`src/rtl/siso_pkg.sv`:
```
// ============================================================================
// Module      : siso_pkg
// Description : Shared definitions for the SISO loopback sequencer family:
//               default word/chain sizes and the controller state encoding.
// Revision    : 1.0 - initial release
// ============================================================================
`default_nettype none

package siso_pkg;

    // Default sizing for a word and for the attached SISO chain.
    localparam int c_def_width = 8;
    localparam int c_def_depth = 4;

    // Controller state encoding.
    typedef logic [0:0] state_t;
    localparam state_t c_idle  = 1'b0;
    localparam state_t c_shift = 1'b1;

endpackage : siso_pkg

`default_nettype wire

```
`src/rtl/siso_bit_counter.sv`:
```
// ============================================================================
// Module      : siso_bit_counter
// Description : Up-counter for serial sequencers with synchronous clear,
//               count enable and a terminal-count flag.
//   clk   in   clock, rising edge
//   clear in   synchronous clear to zero (priority over en)
//   en    in   increment enable
//   cnt   out  current count
//   tc    out  high while cnt equals TERMINAL
// Revision    : 1.0 - initial release
// ============================================================================
`default_nettype none

module siso_bit_counter #(
    parameter int CNT_W    = 4,
    parameter int TERMINAL = 11
) (
    input  logic             clk,
    input  logic             clear,
    input  logic             en,
    output logic [CNT_W-1:0] cnt,
    output logic             tc
);

    localparam logic [CNT_W-1:0] c_term = CNT_W'(TERMINAL);
    localparam logic [CNT_W-1:0] c_one  = CNT_W'(1);

    logic [CNT_W-1:0] r_cnt;

    always_ff @(posedge clk) begin
        if (clear) begin
            r_cnt <= '0;
        end else if (en) begin
            r_cnt <= r_cnt + c_one;
        end
    end

    assign cnt = r_cnt;
    assign tc  = (r_cnt == c_term);

endmodule : siso_bit_counter

`default_nettype wire

```
`src/rtl/siso_seq_ctrl.sv`:
```
// ============================================================================
// Module      : siso_seq_ctrl
// Description : Sequencer for an external free-running DEPTH-stage SISO shift
//               register. Accepts a parallel word on a valid/ready handshake,
//               drives it MSB-first on si, recaptures it from so after the
//               chain delay and returns it on out_data with a mismatch flag.
//   clk       in   clock, rising edge
//   clear     in   synchronous active-high reset
//   abort     in   synchronous frame abort
//   in_valid  in   producer word valid
//   in_data   in   producer word
//   in_ready  out  controller can accept a word
//   si        out  serial data to the SISO register
//   so        in   serial data from the SISO register
//   reg_clear out  clear strobe to the SISO register
//   busy      out  frame in progress
//   out_valid out  one-cycle pulse, out_data/out_err valid
//   out_data  out  recaptured word
//   out_err   out  recaptured word differs from transmitted word
// Revision    : 1.0 - initial release
// ============================================================================
`default_nettype none

module siso_seq_ctrl
    import siso_pkg::*;
#(
    parameter int WIDTH = c_def_width,
    parameter int DEPTH = c_def_depth
) (
    input  logic             clk,
    input  logic             clear,
    input  logic             abort,
    input  logic             in_valid,
    input  logic [WIDTH-1:0] in_data,
    output logic             in_ready,
    output logic             si,
    input  logic             so,
    output logic             reg_clear,
    output logic             busy,
    output logic             out_valid,
    output logic [WIDTH-1:0] out_data,
    output logic             out_err
);

    // Frame spans cnt = 0 .. WIDTH+DEPTH-1; the counter never wraps.
    localparam int               c_cnt_w = $clog2(WIDTH + DEPTH);
    localparam int               c_last  = WIDTH + DEPTH - 1;
    localparam logic [c_cnt_w-1:0] c_width_cnt = c_cnt_w'(WIDTH);
    localparam logic [c_cnt_w-1:0] c_depth_cnt = c_cnt_w'(DEPTH);

    state_t             r_state;
    logic [WIDTH-1:0]   r_tx;
    logic [WIDTH-1:0]   r_rx;
    logic               r_out_valid;
    logic [WIDTH-1:0]   r_out_data;
    logic               r_out_err;

    logic [c_cnt_w-1:0] w_cnt;
    logic               w_tc;
    logic               w_in_shift;
    logic               w_accept;
    logic               w_capture;
    logic               w_cnt_clr;
    logic [WIDTH-1:0]   w_tx_shift;
    logic [WIDTH:0]     w_rx_ext;
    logic [WIDTH-1:0]   w_rx_next;

    assign w_in_shift = (r_state == c_shift);

    // Abort and clear both win over a coincident handshake, so ready is
    // withdrawn in those cycles to keep valid&ready equal to a real accept.
    assign in_ready  = !w_in_shift && !clear && !abort;
    assign w_accept  = in_valid && in_ready;

    // Counter idles at zero outside SHIFT and is zeroed on every exit.
    assign w_cnt_clr = clear || abort || w_tc || !w_in_shift;

    siso_bit_counter #(
        .CNT_W    (c_cnt_w),
        .TERMINAL (c_last)
    ) u_cnt (
        .clk   (clk),
        .clear (w_cnt_clr),
        .en    (w_in_shift),
        .cnt   (w_cnt),
        .tc    (w_tc)
    );

    // MSB-first: shifting tx left by cnt places bit WIDTH-1-cnt at the top.
    assign w_tx_shift = r_tx << w_cnt;
    assign si = w_in_shift && (w_cnt < c_width_cnt) && w_tx_shift[WIDTH-1];

    // Bit sent at cnt=i appears on so at cnt=i+DEPTH.
    assign w_capture = w_in_shift && (w_cnt >= c_depth_cnt);
    assign w_rx_ext  = {r_rx, so};
    assign w_rx_next = w_rx_ext[WIDTH-1:0];

    assign reg_clear = clear || abort;
    assign busy      = w_in_shift;
    assign out_valid = r_out_valid;
    assign out_data  = r_out_data;
    assign out_err   = r_out_err;

    always_ff @(posedge clk) begin
        if (clear) begin
            r_state     <= c_idle;
            r_tx        <= '0;
            r_rx        <= '0;
            r_out_valid <= 1'b0;
            r_out_data  <= '0;
            r_out_err   <= 1'b0;
        end else begin
            r_out_valid <= 1'b0;
            case (r_state)
                c_idle: begin
                    if (w_accept) begin
                        r_tx    <= in_data;
                        r_rx    <= '0;
                        r_state <= c_shift;
                    end
                end
                c_shift: begin
                    if (abort) begin
                        // Frame dropped; previous result stays visible.
                        r_state <= c_idle;
                    end else begin
                        if (w_capture) begin
                            r_rx <= w_rx_next;
                        end
                        if (w_tc) begin
                            r_out_data  <= w_rx_next;
                            r_out_err   <= (w_rx_next != r_tx);
                            r_out_valid <= 1'b1;
                            r_state     <= c_idle;
                        end
                    end
                end
                default: r_state <= c_idle;
            endcase
        end
    end

endmodule : siso_seq_ctrl

`default_nettype wire

```
`config.mk`:
```
export PLATFORM = asap7
export DESIGN_NAME = siso_seq_ctrl
export DESIGN_NICKNAME = d
export VERILOG_FILES = /design/src/rtl/siso_pkg.sv /design/src/rtl/siso_bit_counter.sv /design/src/rtl/siso_seq_ctrl.sv
export SDC_FILE = /design/constraint.sdc
export NUM_CORES = 1
export LEC_CHECK = 0
export BUFFER_PORTS_ARGS = -buffer_cell BUFx2_ASAP7_75t_R
export CAP_MARGIN = 20
export CELL_PAD_IN_SITES_DETAIL_PLACEMENT = 0
export CELL_PAD_IN_SITES_GLOBAL_PLACEMENT = 1
export CORE_ASPECT_RATIO = 0.9
export CORE_MARGIN = 1
export CORE_UTILIZATION = 25
export CORNER = TC
export CTS_CLUSTER_DIAMETER = 8
export DETAILED_ROUTE_END_ITERATION = 7
export GPL_TIMING_DRIVEN = 0
export HOLD_SLACK_MARGIN = 15.0
export PLACE_DENSITY_LB_ADDON = 0.1
export SYNTH_ARGS = -nofsm -noshare
export SYNTH_HDL_FRONTEND = slang
export SYNTH_SLANG_ARGS = --single-unit
```
`constraint.sdc`:
```
# times in ps, capacitances in fF
create_clock -name clk -period 247 [get_ports clk]
set_clock_uncertainty 10 [all_clocks]
set_input_delay 49.4 -clock clk [delete_from_list [all_inputs] [get_ports clk]]
set_output_delay 49.4 -clock clk [all_outputs]
set_load 1 [all_outputs]
```
Yosys cells after proc, flatten, opt, wreduce, memory -nomap -nowiden
Cells that the tools add are included.
{ "totals": {"register_bits": 30, "inputBits": 13, "out_inout_bits": 14, "wordCells": 43} }
{ "classes": {"add_sub_neg": 1, "order_cmp": 2, "n_eq_ne": 5, "shift": 1, "muxes": 9, "bitwise_logic": 2, "n_reduce_logical": 16} }
{ "op_table": {"columns": ["op", "count"], "rows": [
  ["7-bit 2-to-1 mux", 3],
  ["7-bit one-hot mux with 2 select lines", 1],
  ["8-bit != test", 1],
  ["8-bit by 4-bit left shift with 8-bit output", 1],
  ["1-bit logical AND", 6],
  ["3-bit AND reduction", 2],
  ["4-bit by 1-bit adder with 4-bit output, second input constant", 1],
  ["4-bit equality test, second input constant", 1],
  ["4-bit by 3-bit greater-or-equal comparator with 1-bit output, second input constant", 1],
  ["4-bit < comparator, second input constant", 1],
  ["1-bit 2-to-1 mux", 4],
  ["2-bit != test, second input constant", 2],
  ["1-bit zero test", 3],
  ["1-bit logical OR", 3],
  ["3-bit OR reduction", 1],
  ["2-bit by 1-bit != test with 1-bit output, second input constant", 1],
  ["1-bit NOT", 2],
  ["1-bit one-hot mux with 2 select lines", 1],
  ["2-bit AND reduction", 1]
]} }

Depth between registers and ports, before layout
Gate-level depths: netlist of the first run.
{ "logic_depth": {"word_depth": 6, "mapped_depth": 7, "mapped_depth_nobuf": 4} }

By module
A second synthesis of the first run with hierarchy kept.
{ "hier_totals": {"hier_cells": 170, "area_unflattened_um2": 23.080} }
{ "modules_own_cells": {"columns": ["mod", "n_inst", "cells_each", "area_per_inst_um2", "seq_area_each_um2"], "rows": [
  ["siso_seq_ctrl", 1, 147, 20.368, 7.582],
  ["siso_bit_counter", 1, 23, 2.712, 1.166]
]} }

Least setup slack after synthesis of the first run
Ideal clock, no wire load.
{ "synth_path": {"path_kind": "register to output", "from": "register u_cnt.r_cnt[0] (netlist: u_cnt.cnt[0])", "to": "output si", "t_arrival_ps": 189.9, "t_required_ps": 187.6, "slack_ps": -2.3, "path_stages_with_launch": 6, "path_buffers": 1, "cell_sequence": "DFFHQNx1 BUFx2 NAND2x1 OA211x2 OR3x1 AND4x1"} }
{ "synth_via": {"elab_chain_len": 3} }
{ "synth_lines": {"columns": ["item", "line", "source"], "rows": [
  ["start, declared", "siso_bit_counter.sv:28", "logic [CNT_W-1:0] r_cnt;"],
  ["start signal, assigned", "siso_bit_counter.sv:34", "r_cnt <= r_cnt + c_one;"],
  ["4-bit < comparator", "siso_seq_ctrl.sv:91", "assign si = w_in_shift && (w_cnt < c_width_cnt) && w_tx_shift[WIDTH-1];"],
  ["1-bit logical AND", "siso_seq_ctrl.sv:91", null],
  ["1-bit logical AND *", "siso_seq_ctrl.sv:91", null],
  ["end, declared", "siso_seq_ctrl.sv:36", "output logic si,"]
]} }
Every way passes the cells marked *; elsewhere a longest branch is shown, timed or not.

Worst setup path after layout of the first run
Same ends and word-level chain as after synthesis.

==> flow_summary.ini, run 1 <==
[outcome]
status = complete, but fails checks
violations = setup timing

[floorplan]
dieWidth_microns = 11.8
design.portCount = 27
core_sq_um = 84.4
rows = 32
start_util_pct = 25.6
die_h_microns = 10.8
dieArea_sq_um = 128

[cts]
cts_max_path_buffers = 2
cts_hold_buffers = 0
clkTransAtPathRegs_ps = 28
clockRootBuffer = BUFx2
cts_tree = done
cts-htree-levels = 2
cts_sinks = 30
cts-buffers-inserted = 5
insertion_delay_ps = 49

[global_routing]
grtUsagem2_pct = 11.4
grt-busiest-layer = M2
use_m3_pct = 8.01
track_usage_pct = 4.65
grt.overflow.total = 0
grt_use_m4_pct = 1.93
grt_pass1_wl_microns = 729
grt_pass1_vias = 1500
grt_max_degree = 11

[drt]
drt-total-wl_microns = 451
detail-route-antenna-nets = 0
first_pass_iters = 2
vias = 1548
drt_iter0_markers = 58
post_drt_wl_per_cell_microns = 1.66
vias_per_cell = 5.71
drc_errors = 0

[timing]
fin_setup_tns_ps = -173
worst_slack_ps = -65.4
max_freq_mhz = 3200
fin_crit_sh_pct = 126
slew_headroom_pct = 72.5
timing.final.hold_violations = 0
maxSlewViolCount = 0
rsz0062_at_grt = yes
tightest_slew_ps = 88.1
worst_hold_slack_ps = 18.8
setup_viol = 10
final.min_clock_period_ps = 312

[logic_synthesis]
ys_warn_count = 1
synthDistinctLibCells = 22
synth-compound-area-share_pct = 15.1
synth_cells = 165
ys_ff_latch = 30
synth_fa_ha_area_share_pct = 0
syn_nets = 178
synth-simple-area-share_pct = 26.2
syn_area_sq_um = 21.7
synthXorXnorAreaFrac_pct = 7.41
yosysSeqAreaShare_pct = 40.4
yosys.area.top_type = DFFHQNx1
syn_area_per_cell_sq_um = 0.131
synth_comb_area_leader = simple AND/OR/NAND/NOR gates
synth_top_area_share_pct = 40.4
synth_area_leaders = DFFHQNx1 40%, OA211x2 11%, NAND2x1 9.7%

[critical_path]
arrival_ps = 253
r2r_end = out_err$_SDFFE_PP0P_
crit_fanout = 3
reg2regPathDepth = 7
start_kind = flop
crit_required_ps = 188
r2r_start = u_cnt.cnt[0]$_SDFFE_PP0P_
crit_family = flip-flops
crit_buf_inv = 2
cp_common_cell = BUFx3
cp_slowest_stage_delay_ps = 67
rrSetupSlack_ps = -17
critPathCaptureType = output pin
critical_path_class = flop to output pin
crit_start = u_cnt.cnt[0]$_SDFFE_PP0P_
cpMaxStageDelayCell = DFFHQNx1
path_cells = BUFx3 -> NAND2x1 -> OA211x2 -> OR3x1 -> AND4x1 -> BUFx3
path_depth = 6

[place]
place.detailed.hpwl_microns = 334
gp_congestion = 0.501
place_area_sq_um = 25.4
numPortBuffers = 26

[power]
p_leak_nw = 29.9
ir_drop_mv = 1.86
p_per_area_nw_per_um2 = 9250
p_total_uw = 257

[cells_and_area]
layout.nets = 220
antennaDiodeCount = 0
area_growth_pct = 28.2
drive_gt1_share_pct = 51.7
fin_area_sq_um = 27.8
final_util_pct = 32.9

[min_path]
hp-start = in_data[7]
min_path_cells = 2
holdCritPathClass = primary input to flop
min_to = r_tx[7]$_SDFFE_PP0P_

[flow_run]
max-cap-violations = 0
-- worst register-to-register path: cells and delay by family (launching register included) --
kind                   cells  stage delay, ps
flip-flops                 1              67
AND/OR/NAND/NOR            3              82
buffers and inverters      4              94
-- routing by layer --
metal | part of all wire, % | wire [microns]
M4 | 6.9 | 31
M3 | 42 | 190
M6 | 0 | 0
M5 | 2.9 | 13
M2 | 48 | 216
M7 | 0 | 0
-- cells by family (layout without fill, tap and decap cells) --
group           Yosys count  in the layout
buf+inv                  37             79
simple gates             60             60
xor+xnor                 10             10
compound gates           28             28
flops                    30             30
-- cell usage after synthesis, drive strengths merged --
cell and n:
INV 28, AND4 2, DFFHQN 30, NAND2 24, XOR2 8, OR5 8, OR4 3, AND3 3
OA211 20, OR2 10, OR3 6, NOR2 3, XNOR2 2, OAI21 7, AOI21 1, BUF 9
AND2 1
-- cells in the final DEF, fill, tap and decap left out, drive strengths merged, types with 2 or more instances in the layout --
| cell type | count |
|---|---|
| AND3 | 3 |
| AND4 | 2 |
| BUF | 51 |
| DFFHQN | 30 |
| INV | 28 |
| NAND2 | 24 |
| NOR2 | 3 |
| OA211 | 20 |
| OAI21 | 7 |
| OR2 | 10 |
| OR3 | 6 |
| OR4 | 3 |
| OR5 | 8 |
| XNOR2 | 2 |
| XOR2 | 8 |
-- final cells by class --
| class | count | area, sq um |
|---|---|---|
| Tap cell | 64 | 1.87 |
| Clock buffer | 7 | 0.510 |
| Buffer | 9 | 1.34 |
| Sequential cell | 30 | 8.75 |
| Inverter | 28 | 1.30 |
| Fill cell | 411 | 56.7 |
| Multi-Input combinational cell | 98 | 10.9 |
| Timing Repair Buffer | 35 | 3.11 |
-- what timing repair did --
| action | in CTS | in global routing |
|---|---|---|
| pin swaps | 8 | 5 |
| setup endpoints to repair | 9 | 15 |
| hold endpoints to repair | 0 | 0 |
| setup buffers | 7 | 1 |
| gates cloned | 1 | 0 |
| gates resized for setup | 5 | 14 |
-- per-stage QoR --
stage / cells / worst slack [ps]
finish: 271 / -65.4
global route: 271 / -74.6
CTS: 270 / -67.6
detailed placement: 255 / -36.3
global placement: 255 / -36.9
floorplan: 165 / 2.85
-- sequential cells by signal (all words and copies together), names as in the netlist --
signal and cells:
r_rx 7, busy 1, r_tx 8, out_data 8
u_cnt.cnt 4, out_valid 1, out_err 1
-- power by group --
group          switching (mW)  internal, mW
sequential            0.00310         0.146
combinational          0.0143        0.0180
clock                  0.0466        0.0285
-- how the worst max path moves through the flow --
stage	endpoint	slack, ps
final	si	-65
after CTS	si	-68
after global routing	si	-75
after floorplan	out_err$_SDFFE_PP0P_	3
after global placement	out_err$_SDFFE_PP0P_	-37
after detailed placement	out_err$_SDFFE_PP0P_	-36
Power figures use the tool's default switching activity.
==> run 2, diff against run 1 <==
--- a/config.mk
+++ b/config.mk
@@ -10,13 +10,15 @@
 export CELL_PAD_IN_SITES_DETAIL_PLACEMENT = 0
 export CELL_PAD_IN_SITES_GLOBAL_PLACEMENT = 1
 export CORE_ASPECT_RATIO = 0.9
-export CORE_MARGIN = 1
+export CORE_MARGIN = 2
 export CORE_UTILIZATION = 25
 export CORNER = TC
+export CTS_BUF_LIST = BUFx16f_ASAP7_75t_R
 export CTS_CLUSTER_DIAMETER = 8
 export DETAILED_ROUTE_END_ITERATION = 7
 export GPL_TIMING_DRIVEN = 0
 export HOLD_SLACK_MARGIN = 15.0
+export MAX_ROUTING_LAYER = M5
 export PLACE_DENSITY_LB_ADDON = 0.1
 export SYNTH_ARGS = -nofsm -noshare
 export SYNTH_HDL_FRONTEND = slang
==> run 2 against run 1 <==
Via count fell by 3.6%. The run still ends with setup timing unresolved. Final cell count did not move. Sequential power rose by 3%. Clock-buffer cell count fell by 2. Largest cell class unchanged. Global-route usage fell by 0.37 points. Core utilization rose by 0.89 points. Power rose by 53%. Worst hold slack improved by 15 ps. Clock power rose to 2.8 times the previous value. Non-clock buffer count fell by 1. Critical endpoint unchanged. Setup slack improved by 18 ps.
==> flow_summary.ini, run 2 (synthesized netlist as in run 1, its figures left out) <==
[outcome]
status = complete, but fails checks
violations = setup timing

[place]
place.detailed.hpwl_microns = 356
dp_cells = 255
dp_slack_ps = -35.1
gp_congestion = 0.596
numPortBuffers = 26

[cts]
cts-buffers-inserted = 5
clockRootBuffer = BUFx16f
clkTransAtPathRegs_ps = 10
cts-htree-levels = 2
cts_tree = done
cts_sinks = 30
cts_hold_buffers = 0
insertion_delay_ps = 39
cts_max_path_buffers = 2

[critical_path]
arrival_ps = 235
r2r_start = busy$_SDFF_PP0_
path_cells = BUFx6f -> NAND2x1 -> OA211x2 -> OR3x1 -> AND4x1 -> BUFx3
rrSetupSlack_ps = 6
cp_slowest_stage_delay_ps = 58
crit_fanout = 8
crit_buf_inv = 2
reg2regPathDepth = 6
crit_family = flip-flops
critical_path_class = flop to output pin
critPathCaptureType = output pin
cpMaxStageDelayCell = DFFHQNx1
start_kind = flop
crit_required_ps = 188
r2r_end = u_cnt.cnt[3]$_SDFFE_PP0P_

[drt]
drt-total-wl_microns = 470
post_drt_wl_per_cell_microns = 1.73
first_pass_iters = 3
vias_per_cell = 5.51
detail-route-antenna-nets = 0
vias = 1493
drt_iter0_markers = 36
drc_errors = 0

[cells_and_area]
final_cell_mix = 30 x DFFHQNx1, 27 x INVx1, 27 x BUFx2
antennaDiodeCount = 0
fin_cells = 271
final_common_cell = DFFHQNx1
area_growth_pct = 31.0
layout.nets = 219
drive_gt1_share_pct = 48.8

[timing]
worst_slack_ps = -47.0
rsz0062_at_grt = yes
final.min_clock_period_ps = 294
fin_crit_sh_pct = 119
setup_viol = 1
timing.final.hold_violations = 0
fin_setup_tns_ps = -47.0
slew_headroom_pct = 72.4
tightest_slew_ps = 88.2
max_freq_mhz = 3400
maxSlewViolCount = 0

[floorplan]
rows = 32
design.portCount = 27
core_sq_um = 84.0
dieWidth_microns = 13.8
die_h_microns = 12.8
dieArea_sq_um = 177
start_util_pct = 25.8

[global_routing]
grt_pass1_wl_microns = 745
grt.overflow.total = 0
grt_pass1_vias = 1454
grt_max_degree = 11
track_usage_pct = 4.28

[min_path]
min_path_cells = 2
holdCritPathClass = primary input to flop
min_to = r_tx[4]$_SDFFE_PP0P_
hp-start = in_data[4]

[power]
p_per_area_nw_per_um2 = 13800
ir_drop_mv = 3.48
p_leak_nw = 30.6

[flow_run]
max-cap-violations = 0
-- run 2: stage by stage --
step | util [%] | total power [mW] | instance area [sq um] | hold slack (ps)
2_1_floorplan | - | 0.177 | 21.7 | 54.5
3_3_place_gp | 30.3 | 0.185 | 25.4 | 57.5
3_5_place_dp | 30.3 | 0.185 | 25.4 | 57.3
4_1_cts | 33.2 | 0.393 | 27.9 | 32.8
5_1_grt | 33.8 | 0.401 | 28.4 | 33.1
6_report | 33.8 | 0.392 | 28.4 | 33.8
-- run 2: how the worst max path moves through the flow --
stage               cells past startpoint                      start                    to  slack [ps]
floorplan                               6  u_cnt.cnt[2]$_SDFFE_PP0P_  out_err$_SDFFE_PP0P_           3
global placement                        7                      abort  out_err$_SDFFE_PP0P_         -35
detailed placement                      7                      abort  out_err$_SDFFE_PP0P_         -35
CTS                                     6  u_cnt.cnt[0]$_SDFFE_PP0P_                    si         -48
global route                            6  u_cnt.cnt[0]$_SDFFE_PP0P_                    si         -54
finish                                  6  u_cnt.cnt[0]$_SDFFE_PP0P_                    si         -47
-- run 2: repair_timing --
item,CTS,global route
gates resized for setup,3,2
pin swaps,3,3
setup buffers,5,3
setup endpoints to repair,3,13
-- run 2: routing by layer --
metal  global-route usage (%)  vias up  routed length [microns]
M1                          -      630                        -
M2                       7.54      784                      210
M3                       5.71       62                      199
M4                       1.48       17                       37
M5                       1.44        0                       21
M6                          -        0                        0
M7                          -        -                        0
-- run 2: where the power goes --
group | leakage (nW) | internal [mW] | switching (mW)
registers | 6.60 | 0.149 | 0.00317
clock network | 2.71 | 0.142 | 0.0655
logic | 21.3 | 0.0177 | 0.0139
-- run 2: final cells by class --
cell class,count,area [sq um]
fill,413,55.6
clock inverter,3,0.175
tap,64,1.87
multi-input combinational,98,10.5
inverter,28,1.24
sequential,30,8.75
buffer,9,1.46
timing repair buffer,34,2.73
clock buffer,5,1.60
==> run 3, diff against run 2 <==
==> constraint.sdc (replaced) <==
# times in ps, capacitances in fF
create_clock -name clk -period 327 [get_ports clk]
set_clock_uncertainty 10 [all_clocks]
set_input_delay 65.4 -clock clk [delete_from_list [all_inputs] [get_ports clk]]
set_output_delay 65.4 -clock clk [all_outputs]
set_load 1 [all_outputs]
==> run 3 against run 2 <==
The run now ends clean. Critical path depth did not move. Sequential power is 25% lower. Register-to-register slack gained 63 ps. Final cell count down 2.6%. Power down 25%. Core utilization fell by 1.2 points. Die area stayed put. Critical path type unchanged. Critical endpoint unchanged.
==> flow_summary.ini, run 3 (synthesized netlist as in run 1, its figures left out) <==
[cts]
cts_max_path_buffers = 2
insertion_delay_ps = 40
clkTransAtPathRegs_ps = 10
cts-htree-levels = 2
cts_hold_buffers = 0
clockRootBuffer = BUFx16f
cts_sinks = 30
cts-buffers-inserted = 5
cts_tree = done

[drt]
vias = 1463
post_drt_wl_per_cell_microns = 1.82
vias_per_cell = 5.54
drt_iter0_markers = 28
first_pass_iters = 4
drc_errors = 0
drt-total-wl_microns = 481
detail-route-antenna-nets = 0

[cells_and_area]
layout.nets = 212
area_growth_pct = 26.3
antennaDiodeCount = 0
drive_gt1_share_pct = 46.5
final_common_cell = DFFHQNx1
final_cell_mix = 30 x DFFHQNx1, 28 x INVx1, 28 x BUFx2
n_fill_cell = 418
fin_area_sq_um = 27.3

[floorplan]
core_sq_um = 84.0
rows = 32
start_util_pct = 25.8
dieWidth_microns = 13.8
die_h_microns = 12.8
design.portCount = 27
dieArea_sq_um = 177

[timing]
timing.final.hold_violations = 0
fin_setup_tns_ps = 0
final.min_clock_period_ps = 314
slew_headroom_pct = 71.4
max_freq_mhz = 3180
fin_crit_sh_pct = 96.1
setup_viol = 0
tightest_slew_ps = 91.6
worst_hold_slack_ps = 50.0
maxSlewViolCount = 0
rsz0062_at_grt = no

[global_routing]
grt_pass1_vias = 1436
grt_pass1_wl_microns = 763
track_usage_pct = 4.39
grt_max_degree = 11
grt.overflow.total = 0

[outcome]
status = finished clean

[place]
place_area_sq_um = 25.4
numPortBuffers = 26
gp_congestion = 0.591
place.detailed.hpwl_microns = 369

[critical_path]
cpMaxStageDelayCell = DFFHQNx1
critical_path_class = flop to output pin
critPathCaptureType = output pin
arrival_ps = 239
cp_slowest_stage_delay_ps = 57
crit_required_ps = 252
crit_fanout = 10
start_kind = flop
crit_family = flip-flops
path_cells = BUFx6f -> NAND2x1 -> OA211x2 -> OR3x1 -> AND4x1 -> BUFx2
crit_buf_inv = 2

[flow_run]
max-cap-violations = 0

[power]
ir_drop_mv = 2.86
p_per_area_nw_per_um2 = 10800
p_leak_nw = 27.9

[min_path]
holdCritPathClass = primary input to flop
==> run 3: worst reg2reg max path, delay by kind of cell, from the launching register on <==
family / cells / stage delay (ps)
and+or+nand+nor: 3 / 91
buffers and inverters: 3 / 76
DFF: 1 / 67
==> run 3: final timing paths <==
check	start	to	slack, ps	cells past startpoint
setup / recovery	u_cnt.cnt[0]$_SDFFE_PP0P_	si	13	6
hold / removal	in_data[1]	r_tx[1]$_SDFFE_PP0P_	50	2
setup reg to reg	u_cnt.cnt[2]$_SDFFE_PP0P_	out_err$_SDFFE_PP0P_	69	6
hold reg to reg	out_err$_SDFFE_PP0P_	out_err$_SDFFE_PP0P_	58	2
==> run 3: metrics by stage <==
stage                     setup slack (ps)  utilization [%]  power, mW  std cells
after floorplan                       61.7                -      0.134        165
after global placement                29.6             30.3      0.140        255
after detailed placement              29.8             30.3      0.140        255
after CTS                             10.9             32.6      0.296        264
after global routing                  4.45             32.6      0.302        264
final                                 12.7             32.6      0.295        264
==> run 3: area by class of cell <==
type	count	area, sq um	share of cell area (%)
Multi-Input combinational cell	98	10.5	38.6
Sequential cell	30	8.75	32.0
Timing Repair Buffer	27	1.98	7.25
Tap cell	64	1.87	6.83
Clock buffer	5	1.60	5.87
Inverter	28	1.24	4.53
Buffer	9	1.20	4.37
Clock inverter	3	0.160	0.587
==> run 3: power by group <==
part	internal, mW	total [mW]	switching, mW	leakage, nW
combinational	0.0121	0.0225	0.0104	18.6
sequential	0.113	0.115	0.00236	6.60
clock	0.107	0.157	0.0497	2.69
total	0.232	0.295	0.0625	27.9
==> run 3: what timing repair did <==
action                     4_1_cts  5_1_grt
setup buffers                    1        0
gates resized for setup          2        0
setup endpoints to repair        1        0
==> run 3: metal layers <==
metal	global-route usage [%]	wire (microns)	up-vias
M4	1.45	33	15
M1	-	-	616
M6	-	0	0
M3	5.93	205	60
M5	1.33	19	0
M2	7.84	222	772
M7	-	0	-
